## src/rtl/mc_controller_if.sv

```systemverilog
// mc_controller_if: control bus between the multicycle MIPS controller and its datapath.
// Ports: op/funct/zero flow from datapath to controller; every select, enable,
// ALU control, zeroext, illegal pulse and the debug state flow back.
interface mc_controller_if;
    logic [5:0] op;
    logic [5:0] funct;
    logic       zero;
    logic       pcen;
    logic       memwrite;
    logic       irwrite;
    logic       regwrite;
    logic       iord;
    logic       memtoreg;
    logic       regdst;
    logic       alusrca;
    logic [1:0] alusrcb;
    logic [1:0] pcsrc;
    logic [2:0] alucontrol;
    logic       zeroext;
    logic       illegal;
    logic [3:0] state;
    modport master (
        input  op, funct, zero,
        output pcen, memwrite, irwrite, regwrite, iord, memtoreg, regdst,
               alusrca, alusrcb, pcsrc, alucontrol, zeroext, illegal, state
    );
    modport slave (
        output op, funct, zero,
        input  pcen, memwrite, irwrite, regwrite, iord, memtoreg, regdst,
               alusrca, alusrcb, pcsrc, alucontrol, zeroext, illegal, state
    );
endinterface

```

## src/rtl/mc_controller.sv

```systemverilog
// mc_controller: Moore control FSM plus ALU decoder for the multicycle MIPS datapath.
// Ports: clk, reset (sync, active-high), bus (mc_controller_if.master) carrying
// op/funct/zero in and all datapath controls out. Macro MC_ORI_EN adds ori support.
module mc_controller (
    input  logic               clk,
    input  logic               reset,
    mc_controller_if.master    bus
);
    typedef enum logic [3:0] {
        FETCH   = 4'd0,
        DECODE  = 4'd1,
        MEMADR  = 4'd2,
        MEMRD   = 4'd3,
        MEMWB   = 4'd4,
        MEMWR   = 4'd5,
        RTYPEEX = 4'd6,
        RTYPEWB = 4'd7,
        BEQEX   = 4'd8,
        ADDIEX  = 4'd9,
        ADDIWB  = 4'd10,
        JEX     = 4'd11,
        ORIEX   = 4'd12,
        ORIWB   = 4'd13
    } state_t;

    state_t     st, nx, cur;
    logic       pcwrite, branch, memwrite, irwrite, regwrite, iord, memtoreg;
    logic       regdst, alusrca, zeroext, illegal;
    logic [1:0] alusrcb, pcsrc, aluop;
    logic [2:0] funct_ctl;

    always_ff @(posedge clk) begin
        st <= reset ? FETCH : nx;
    end

    // While reset is held the outputs decode as FETCH; enables are masked below.
    assign cur = reset ? FETCH : st;

    always_comb begin
        nx       = FETCH;
        pcwrite  = 1'b0;
        branch   = 1'b0;
        memwrite = 1'b0;
        irwrite  = 1'b0;
        regwrite = 1'b0;
        iord     = 1'b0;
        memtoreg = 1'b0;
        regdst   = 1'b0;
        alusrca  = 1'b0;
        alusrcb  = 2'b00;
        pcsrc    = 2'b00;
        aluop    = 2'b00;
        zeroext  = 1'b0;
        illegal  = 1'b0;
        case (cur)
            FETCH: begin
                alusrcb = 2'b01;
                irwrite = 1'b1;
                pcwrite = 1'b1;
                nx      = DECODE;
            end
            DECODE: begin
                alusrcb = 2'b11;
                case (bus.op)
                    6'b100011, 6'b101011: nx = MEMADR;
                    6'b000000:            nx = RTYPEEX;
                    6'b000100:            nx = BEQEX;
                    6'b001000:            nx = ADDIEX;
                    6'b000010:            nx = JEX;
`ifdef MC_ORI_EN
                    6'b001101:            nx = ORIEX;
`endif
                    default:              illegal = 1'b1;
                endcase
            end
            MEMADR: begin
                alusrca = 1'b1;
                alusrcb = 2'b10;
                nx      = bus.op == 6'b100011 ? MEMRD : MEMWR;
            end
            MEMRD: begin
                iord = 1'b1;
                nx   = MEMWB;
            end
            MEMWB: begin
                memtoreg = 1'b1;
                regwrite = 1'b1;
            end
            MEMWR: begin
                iord     = 1'b1;
                memwrite = 1'b1;
            end
            RTYPEEX: begin
                alusrca = 1'b1;
                aluop   = 2'b10;
                nx      = RTYPEWB;
            end
            RTYPEWB: begin
                regdst   = 1'b1;
                regwrite = 1'b1;
            end
            BEQEX: begin
                alusrca = 1'b1;
                aluop   = 2'b01;
                pcsrc   = 2'b01;
                branch  = 1'b1;
            end
            ADDIEX: begin
                alusrca = 1'b1;
                alusrcb = 2'b10;
                nx      = ADDIWB;
            end
            ADDIWB: regwrite = 1'b1;
            JEX: begin
                pcsrc   = 2'b10;
                pcwrite = 1'b1;
            end
`ifdef MC_ORI_EN
            ORIEX: begin
                alusrca = 1'b1;
                alusrcb = 2'b10;
                aluop   = 2'b11;
                zeroext = 1'b1;
                nx      = ORIWB;
            end
            ORIWB: begin
                regwrite = 1'b1;
                zeroext  = 1'b1;
            end
`endif
            default: nx = FETCH;
        endcase
    end

    // Unknown R-type funct codes fall back to add rather than trapping.
    assign funct_ctl = bus.funct == 6'b100010 ? 3'b110 :
                       bus.funct == 6'b100100 ? 3'b000 :
                       bus.funct == 6'b100101 ? 3'b001 :
                       bus.funct == 6'b101010 ? 3'b111 : 3'b010;

    assign bus.alucontrol = aluop == 2'b00 ? 3'b010 :
                            aluop == 2'b01 ? 3'b110 :
                            aluop == 2'b11 ? 3'b001 : funct_ctl;

    assign bus.pcen     = ~reset & (pcwrite | (branch & bus.zero));
    assign bus.memwrite = ~reset & memwrite;
    assign bus.irwrite  = ~reset & irwrite;
    assign bus.regwrite = ~reset & regwrite;
    assign bus.illegal  = ~reset & illegal;
    assign bus.iord     = iord;
    assign bus.memtoreg = memtoreg;
    assign bus.regdst   = regdst;
    assign bus.alusrca  = alusrca;
    assign bus.alusrcb  = alusrcb;
    assign bus.pcsrc    = pcsrc;
    assign bus.state    = st;
`ifdef MC_ORI_EN
    assign bus.zeroext  = zeroext;
`else
    assign bus.zeroext  = 1'b0;
`endif
endmodule

```

## src/flat_wrapper.sv

```systemverilog
// flat-port wrapper written by rule: the top's interface ports become plain ports
module mc_controller_flat 
  (clk, reset, bus_op, bus_funct, bus_zero, bus_pcen, bus_memwrite, bus_irwrite, bus_regwrite, bus_iord, bus_memtoreg, bus_regdst, bus_alusrca, bus_alusrcb, bus_pcsrc, bus_alucontrol, bus_zeroext, bus_illegal, bus_state);
  mc_controller_if bus_i ();
  input  logic clk;
  input  logic reset;
  input wire logic [$bits(bus_i.op)-1:0] bus_op;
  input wire logic [$bits(bus_i.funct)-1:0] bus_funct;
  input wire logic [$bits(bus_i.zero)-1:0] bus_zero;
  output wire logic [$bits(bus_i.pcen)-1:0] bus_pcen;
  output wire logic [$bits(bus_i.memwrite)-1:0] bus_memwrite;
  output wire logic [$bits(bus_i.irwrite)-1:0] bus_irwrite;
  output wire logic [$bits(bus_i.regwrite)-1:0] bus_regwrite;
  output wire logic [$bits(bus_i.iord)-1:0] bus_iord;
  output wire logic [$bits(bus_i.memtoreg)-1:0] bus_memtoreg;
  output wire logic [$bits(bus_i.regdst)-1:0] bus_regdst;
  output wire logic [$bits(bus_i.alusrca)-1:0] bus_alusrca;
  output wire logic [$bits(bus_i.alusrcb)-1:0] bus_alusrcb;
  output wire logic [$bits(bus_i.pcsrc)-1:0] bus_pcsrc;
  output wire logic [$bits(bus_i.alucontrol)-1:0] bus_alucontrol;
  output wire logic [$bits(bus_i.zeroext)-1:0] bus_zeroext;
  output wire logic [$bits(bus_i.illegal)-1:0] bus_illegal;
  output wire logic [$bits(bus_i.state)-1:0] bus_state;
  assign bus_i.op = bus_op;
  assign bus_i.funct = bus_funct;
  assign bus_i.zero = bus_zero;
  assign bus_pcen = bus_i.pcen;
  assign bus_memwrite = bus_i.memwrite;
  assign bus_irwrite = bus_i.irwrite;
  assign bus_regwrite = bus_i.regwrite;
  assign bus_iord = bus_i.iord;
  assign bus_memtoreg = bus_i.memtoreg;
  assign bus_regdst = bus_i.regdst;
  assign bus_alusrca = bus_i.alusrca;
  assign bus_alusrcb = bus_i.alusrcb;
  assign bus_pcsrc = bus_i.pcsrc;
  assign bus_alucontrol = bus_i.alucontrol;
  assign bus_zeroext = bus_i.zeroext;
  assign bus_illegal = bus_i.illegal;
  assign bus_state = bus_i.state;
  mc_controller u_core (.clk(clk), .reset(reset), .bus(bus_i));
endmodule
```

## config.mk

```make
export PLATFORM = asap7
export DESIGN_NAME = mc_controller_flat
export DESIGN_NICKNAME = d
export VERILOG_FILES = /design/src/rtl/mc_controller_if.sv /design/src/rtl/mc_controller.sv /design/src/flat_wrapper.sv
export SDC_FILE = /design/constraint.sdc
export NUM_CORES = 1
export LEC_CHECK = 0
export BUFFER_PORTS_ARGS = -buffer_cell BUFx2_ASAP7_75t_R
export CORE_ASPECT_RATIO = 0.9
export CORE_UTILIZATION = 47
export CORNER = TC
export CTS_BUF_LIST = BUFx8_ASAP7_75t_R
export CTS_CLUSTER_SIZE = 20
export DETAILED_ROUTE_END_ITERATION = 8
export GPL_TIMING_DRIVEN = 0
export PLACE_DENSITY = 0.94
export SETUP_SLACK_MARGIN = 15.0
export SYNTH_ARGS = -nofsm -noshare
export SYNTH_HDL_FRONTEND = slang
export SYNTH_SLANG_ARGS = --single-unit
export TNS_END_PERCENT = 100
```

## constraint.sdc

```tcl
# times in ps, capacitances in fF
create_clock -name clk -period 330 [get_ports clk]
set_input_delay 66 -clock clk [delete_from_list [all_inputs] [get_ports clk]]
set_output_delay 66 -clock clk [all_outputs]
set_load 3 [all_outputs]
```

== Word-level counts from Yosys, hierarchy flattened ==
Index checks and enable logic that the tools add are counted.

* Register bits after elaboration: 4
* Latch bits: 0
* RAM bits: 0
* Memory bits (read-only): 0
* Logic and storage cells: 66
* Memories kept: 0

* $add $sub $neg: 0
* Multipliers: 0
* Div/mod/pow operators: 0
* Magnitude comparators: 0
* Equality and inequality tests: 22
* Shift operators: 0
* Muxes and demuxes: 25
* Bitwise logic cells: 8
* Reduce and logical (&&, ||, !) cells: 10

{| class="wikitable"
|+ Operator list
! cell !! number
|-
| == test 6 bit, second input constant || 6
|-
| 2-to-1 mux 3 bit || 8
|-
| case mux 4 bit (6 select lines) || 1
|-
| case mux 4 bit (5 select lines) || 1
|-
| == test 4 x 3 -> 1 bit, second input constant || 4
|-
| == test 4 bit, second input constant || 4
|-
| 2-to-1 mux 1 bit || 11
|-
| == test 4 x 2 -> 1 bit, second input constant || 2
|-
| case mux 2 bit (2 select lines) || 2
|-
| OR reduction 2 bit || 4
|-
| AND 1 bit || 6
|-
| == test 6 x 2 -> 1 bit, second input constant || 1
|-
| == test 6 x 3 -> 1 bit, second input constant || 1
|-
| == test 6 x 4 -> 1 bit, second input constant || 1
|-
| zero test 6 bit || 1
|-
| case mux 2 bit (3 select lines) || 1
|-
| OR reduction 6 bit || 1
|-
| == test 4 x 1 -> 1 bit, second input constant || 1
|-
| zero test 4 bit || 1
|-
| 2-to-1 mux 4 bit || 1
|-
| OR reduction 4 bit || 1
|-
| OR reduction 3 bit || 1
|-
| == test 2 x 1 -> 1 bit, second input constant || 1
|-
| == test 2 bit, second input constant || 1
|-
| 3 further kinds || 3
|}

== Longest topological paths before layout ==
Gate-level depths: netlist of the first run.

* Depth after elaboration: 8
* Gate-level depth with buffers: 5

== Least setup slack after synthesis of the first run ==
Ideal clock, no wire load.

* Kind: flip-flop to output port
* Start point: reg u_core.st[2], in the netlist u_core.bus.state[2]
* End point: out bus_alucontrol[1]
* Arrival time: 220.3 ps
* Data required time: 264.0 ps
* Path slack: 43.7 ps
* Cell stages (with the launch flop): 5
* Path buffers: 1
* Cells stage by stage: DFFHQNx1 -> BUFx2 -> OR4x1 -> OR4x1 -> OR4x1

* Word-level cells in the longest chain between the ends: 7
* Elaborated cells between the ends (all ways): 10
* Classes of those cells: eq/ne: 4; mux: 5; reduce/logical: 1

{| class="wikitable"
|+ RTL lines
! what !! line !! source
|-
| start, declared || mc_controller.sv:26 || <nowiki>state_t st, nx, cur;</nowiki>
|-
| start signal, assigned || mc_controller.sv:33 || <nowiki>st <= reset ? FETCH : nx;</nowiki>
|-
| 2-to-1 mux 4 bit (*) || mc_controller.sv:37 || <nowiki>assign cur = reset ? FETCH : st;</nowiki>
|-
| == test 4 bit / == test 4 x 3 -> 1 bit (equally long branches) || mc_controller.sv:55 || <nowiki>case (cur)</nowiki>
|-
| case mux 2 bit (2 select lines) (*) || mc_controller.sv:55 ||
|-
| == test 2 bit || mc_controller.sv:143 || <nowiki>aluop == 2'b11 ? 3'b001 : funct_ctl;</nowiki>
|-
| 2-to-1 mux 3 bit || mc_controller.sv:143 ||
|-
| 2-to-1 mux 3 bit || mc_controller.sv:142 || <nowiki>aluop == 2'b01 ? 3'b110 :</nowiki>
|-
| 2-to-1 mux 3 bit (*) || mc_controller.sv:141 || <nowiki>assign bus.alucontrol = aluop == 2'b00 ? 3'b010 :</nowiki>
|-
| end, declared || flat_wrapper.sv:20 || <nowiki>output wire logic [$bits(bus_i.alucontrol)-1:0] bus_alucontrol;</nowiki>
|}

Mark *: on every way between the ends. The rest lies on a longest branch, timed or not.

== Final worst setup path of the first run ==
* Start point: reg u_core.st[2], in the netlist u_core.bus.state[2]
* End point: out bus_alucontrol[2]

The elaborated chain is that of the path after synthesis.

==> impl_metrics.ini, run 1 <==
[logic_synthesis]
seq_area_frac_synth = 0.139
syn_area_per_cell_um2 = 0.101
yosys-top-cells-area = DFFHQNx1 14%, OA211x2 8.3%, AND4x1 7.3%, INVx1 7.3%, OR4x1 7.3%
synth_seq_cells = 4
syn_inst = 83
syn_nets = 98
synthesis.area_um2 = 8.41
synth_top_cell_area_share = 0.139
synth_top_area_cell = DFFHQNx1
yosys_warnings = 1
synth_cell_types = 25

[pwr]
clkPwrFrac = 0.506
switching_share = 0.236
power_density_nw_per_um2 = 5660
combPwrFrac = 0.283
ir_worst_vdd_uv = 3950
power.switching_uw = 17.3
p_leak_uw = 0.0142
p_seq_frac = 0.211
intPower_uw = 56.1

[timing]
fmax_mhz = 3110
finalCritPeriodShare = 0.976
timing.final.ws_setup_ps = 7.96
fin_skew_ps = 0.499
finalHoldViolations = 0
setup_viol = 0
maxSlewViolCount = 0
fin_crit_ps = 322
slew_headroom = 0.829
fin_setup_tns_ps = 0
rsz0062_at_grt = yes
worst_pin_slew_ps = 54.6

[drt]
drtAntennaViolNets = 0
drcViolationCount = 0
viasPerCell = 6.03
num_vias = 935
drt_pre_antenna_iters = 4
drtIter0Drc = 25
wl_per_cell_um = 1.49
wl_um = 231

[worst_hold_path]
hold_class = input pin to register
holdPathStages = 4

[die]
ios = 36
coreArea_um2 = 16.7
dieArea_um2 = 38.8
die_w_um = 6.46
fp-row-count = 14
die-height_um = 6.01
initial_core_util = 0.503

[finish]
seq_area_um2 = 1.17
n_fill_cell = 109
n_antenna_cell = 0
multi_input_area_um2 = 6.08
largest_register_ffs = 4
layout-drive-gt1-share = 0.567
area_delta_synth_final_pct = 54.2
fin_nets = 144
fin_area_um2 = 13.0

[cts]
cts-root-buf = BUFx8
cts_buffer_depth = 2
clk_latency_ps = 40
htree_levels = 1
numCtsBuffers = 3
cts_tree = done
cts_sinks = 4
clk_pin_slew_ps = 9

[grt]
gr-usage-m3 = 0.164
grtUsageTotal = 0.0733
grt_pass1_wl_um = 372
grt_pass1_vias = 870
use_m4 = 0.0325
gr-total-overflow = 0
use_m2 = 0.127
busiest_layer = M3
grt_max_degree = 11

[run]
cap_violations = 0

[place]
hpwlAfterDp_um = 182
dpl_worst_slack_ps = 21.2
dpl_cell_area_um2 = 11.7
place_congestion = 0.465
io_buffer_count = 34

[setup_path]
required_ps = 264
critPathLaunchType = register
worstSetupPathType = register to output pin
cp-end-kind = output pin
r2r_cells = 6
cp_max_fo = 3
arrival_ps = 256

[run_status]
status = completed
==> cell type report <==
type / instances / share of cell area
well taps: 28 / 0.0629
multi-input cells: 58 / 0.469
inverters: 15 / 0.0539
plain buffers: 5 / 0.0393
tie cells: 1 / 0.00337
clock buffers: 3 / 0.0404
repair buffers: 41 / 0.242
flip-flops and latches: 4 / 0.0899
==> metal layers <==
metal | wire (um) | share of wire
M6 | 0 | 0
M7 | 0 | 0
M5 | 11 | 0.048
M4 | 33 | 0.14
M2 | 69 | 0.30
M3 | 117 | 0.51
==> final timing paths <==
check                        endpoint                start  slack (ps)
hold / removal    u_core.bus.state[2]            bus_op[2]          74
setup / recovery    bus_alucontrol[2]  u_core.bus.state[2]           8
hold reg to reg   u_core.bus.state[1]  u_core.bus.state[1]         104
setup reg to reg  u_core.bus.state[2]  u_core.bus.state[3]         102
==> through the flow <==
step                      power (uW)  std cells  utilization  hold WS [ps]
after floorplan                 27.6         83            -          92.3
after global placement          34.5        145        0.699          99.3
after detailed placement        34.9        145        0.699          99.9
after CTS                       72.6        153        0.764          74.5
after global routing            75.3        155        0.775          78.0
final                           73.4        155        0.775          74.2
==> cell usage after synthesis, drive strengths merged <==
cell	n
AO32	1
XNOR2	2
AND4	6
DFFHQN	4
AOI21	2
TIELO	1
OR4	6
XOR2	2
NAND3	1
OR3	5
AND3	4
NOR2	3
OR5	1
OA21	3
OR2	3
AND5	1
AND2	5
INV	15
OA211	6
BUF	5
OAI21	1
AO221	1
AO21	5
==> cell usage in the layout (no fill, tap or decap) <==
cell type / instances
BUFx3: 10
AO32x1: 1
AND4x1: 5
OA211x2: 6
INVx1: 14
NAND3x1: 1
OA21x2: 3
OR2x2: 3
OR4x1: 6
AO221x1: 1
AND4x2: 1
AND5x1: 1
XNOR2x2: 2
AOI21x1: 2
XOR2x2: 2
BUFx2: 34
AND2x2: 5
NOR2x1: 3
AO21x1: 5
OAI21x1: 1
BUFx6f: 2
OR5x1: 1
DFFHQNx1: 4
AND3x1: 4
INVx4: 1
TIELOx1: 1
OR3x1: 5
BUFx8: 3
==> cells by family (layout without fill, tap and decap cells) <==
group,after synthesis,after routing,share of synthesized area
AO/OA/AOI/OAI,19,19,0.244
XOR/XNOR,4,4,0.0763
buffers and inverters,20,64,0.135
flip-flops,4,4,0.139
other,1,1,0.00520
AND/OR/NAND/NOR,35,35,0.400
==> critical path, stage by stage, from the launching register on <==
cell and delay (ps):
DFFHQNx1 59, BUFx6f 24, OR4x1 32, OR4x1 42, BUFx3 23, OAI21x1 13
BUFx3 22
==> what timing repair did <==
action,4_1_cts,5_1_grt
pin swaps,3,0
gates resized for setup,5,1
hold buffers,0,0
endpoints found under the setup margin,4,8
cloned,0,0
setup buffers,5,2
==> power by group through the flow <==
stage | logic, uW | registers (uW) | clock network [uW]
2_1_floorplan | 11.8 | 15.9 | 0
3_3_place_gp | 18.6 | 15.9 | 0
3_5_place_dp | 18.9 | 16.0 | 0
4_1_cts | 19.6 | 15.6 | 37.3
5_1_grt | 21.7 | 15.5 | 38.1
6_report | 20.8 | 15.5 | 37.1
No activity file was read; power rests on OpenSTA's default activity.
==> run 2: changes to the inputs <==
- CORE_ASPECT_RATIO: 0.9 -> default
- CORE_MARGIN: default -> 1.5
- CORE_UTILIZATION: 47 -> 50
- PLACE_DENSITY: 0.94 -> 0.95
- clock period: 330 -> 380 ps (I/O delays scaled with it)
==> run 2 against run 1 <==
Effect of this change:
- non-clock buffer count fell by 7
- critical endpoint is now bus_alucontrol[1]
- setup slack improved by 17 ps
- register-to-register slack better by 62 ps
- sequential cell count unchanged
- global-route usage is 1.5 points lower
- highest routed layer unchanged
- first-iteration DRC count rose by 68%
==> impl_metrics.ini, run 2 (synthesized netlist as in run 1, its figures left out) <==
[drt]
m3_length_um = 113
drtIter0Drc = 42
drcViolationCount = 0
m2_length_um = 84
num_vias = 919
wl_um = 236
drtAntennaViolNets = 0
viasPerCell = 6.21
wl_per_cell_um = 1.59
drt_pre_antenna_iters = 2
route.m4.wl_um = 25

[finish]
n_antenna_cell = 0
fin_nets = 137
multi_input_area_um2 = 6.07
area_delta_synth_final_pct = 45.6
seq_area_um2 = 1.17
n_fill_cell = 104
final_common_cell = BUFx2
post-route-util = 0.800
layout_common_cells = 37 x BUFx2, 14 x INVx1, 6 x OR4x1, 6 x AND4x1, 6 x OA211x2
layout-drive-gt1-share = 0.533
largest_register_ffs = 4

[cts]
clk_latency_ps = 40
cts-root-buf = BUFx8
htree_levels = 1
cts_sinks = 4
clk_pin_slew_ps = 9
cts_hold_buf = 0
cts_buffer_depth = 2
cts_setup_buffers = 0
numCtsBuffers = 3
cts_tree = done

[grt]
grt_pass1_vias = 835
grtUsageTotal = 0.0578
grt_pass1_wl_um = 381
grt_max_degree = 11
gr-total-overflow = 0

[pwr]
finalPower_uw = 62.2
ir_worst_vdd_uv = 2450
p_leak_uw = 0.0125
power_density_nw_per_um2 = 5080

[setup_path]
r2r_cells = 4
critPathLaunchType = register
rrSetupSlack_ps = 164
cp_max_fo = 10
r2r-end = u_core.bus.state[2]
r2r_start = u_core.bus.state[1]
cp-end-kind = output pin
required_ps = 304
worstSetupPathType = register to output pin
arrival_ps = 279

[worst_hold_path]
hp-start = bus_op[2]
holdPathStages = 4
hold_class = input pin to register
holdPathEnd = u_core.bus.state[2]

[timing]
fin_setup_tns_ps = 0
worst_pin_slew_ps = 56.1
rsz0062_at_grt = no
fin_skew_ps = 0.469
finalHoldViolations = 0
setup_viol = 0
finalCritPeriodShare = 0.936
maxSlewViolCount = 0
slew_headroom = 0.825
fin_crit_ps = 355
timing.final.ws_setup_ps = 24.5
fmax_mhz = 2810

[die]
dieArea_um2 = 50.4
ios = 36
fp-row-count = 14
die_w_um = 7.10
coreArea_um2 = 15.3
die-height_um = 7.10
initial_core_util = 0.550

[place]
dpl_worst_slack_ps = 56.5
io_buffer_count = 34
place_congestion = 0.519
hpwlAfterDp_um = 195

[run_status]
status = completed

[run]
cap_violations = 0
run 2: changes by cell type in the layout (fill, tap and decap cells not counted):
cell    before  now
AND4x1       5    6
BUFx2       34   37
AND4x2       1    0
BUFx6f       2    1
BUFx3       10    1
run 2: through the flow:
stage | cell area [um2] | std cells | hold slack (ps)
6_report | 12.2 | 148 | 87.5
4_1_cts | 12.2 | 148 | 87.2
3_5_place_dp | 11.7 | 145 | 99.9
2_1_floorplan | 8.41 | 83 | 94.5
3_3_place_gp | 11.7 | 145 | 99.5
5_1_grt | 12.2 | 148 | 88.8
run 2: what timing repair did:
action | CTS | global route
gates resized for setup | 0 | 1
hold endpoints to repair | 0 | 0
setup endpoints to repair | 0 | 1
run 2: area by class of cell:
class | instances | share of cell area
Sequential cell | 4 | 0.0952
Tie cell | 1 | 0.00357
Timing Repair Buffer | 34 | 0.202
Multi-Input combinational cell | 58 | 0.495
Buffer | 5 | 0.0369
Inverter | 15 | 0.0571
Clock buffer | 3 | 0.0429
Tap cell | 28 | 0.0667
run 2: per-layer routing:
metal | vias up | part of all wire | track usage
M1 | 370 | - | -
M2 | 448 | 0.36 | 0.117
M3 | 83 | 0.48 | 0.117
M4 | 18 | 0.11 | 0.0208
M5 | 0 | 0.051 | 0.0254
M6 | 0 | 0 | 0
M7 | - | 0 | 0
run 2: worst max path at each step:
stage                   startpoint           endpoint  slack, ps  cells after the start
2_1_floorplan  u_core.bus.state[2]  bus_alucontrol[1]         84                      4
3_3_place_gp          bus_funct[5]  bus_alucontrol[1]         57                      6
3_5_place_dp          bus_funct[5]  bus_alucontrol[1]         57                      6
4_1_cts        u_core.bus.state[2]  bus_alucontrol[1]         19                      5
5_1_grt        u_core.bus.state[2]  bus_alucontrol[1]         19                      5
6_report       u_core.bus.state[3]  bus_alucontrol[1]         25                      6
run 2: worst max-delay path: stages, from the launching register on:
cell,delay (ps)
DFFHQNx1,52
BUFx6f,24
INVx4,10
OR4x1,35
OR4x1,49
OR4x1,41
BUFx2,25
run 2: power breakdown:
part | internal (uW) | switching, uW | leakage (uW)
sequential | 13.1 | 0.553 | 0.000886
combinational | 8.09 | 8.43 | 0.0109
clock | 26.5 | 5.52 | 0.000716
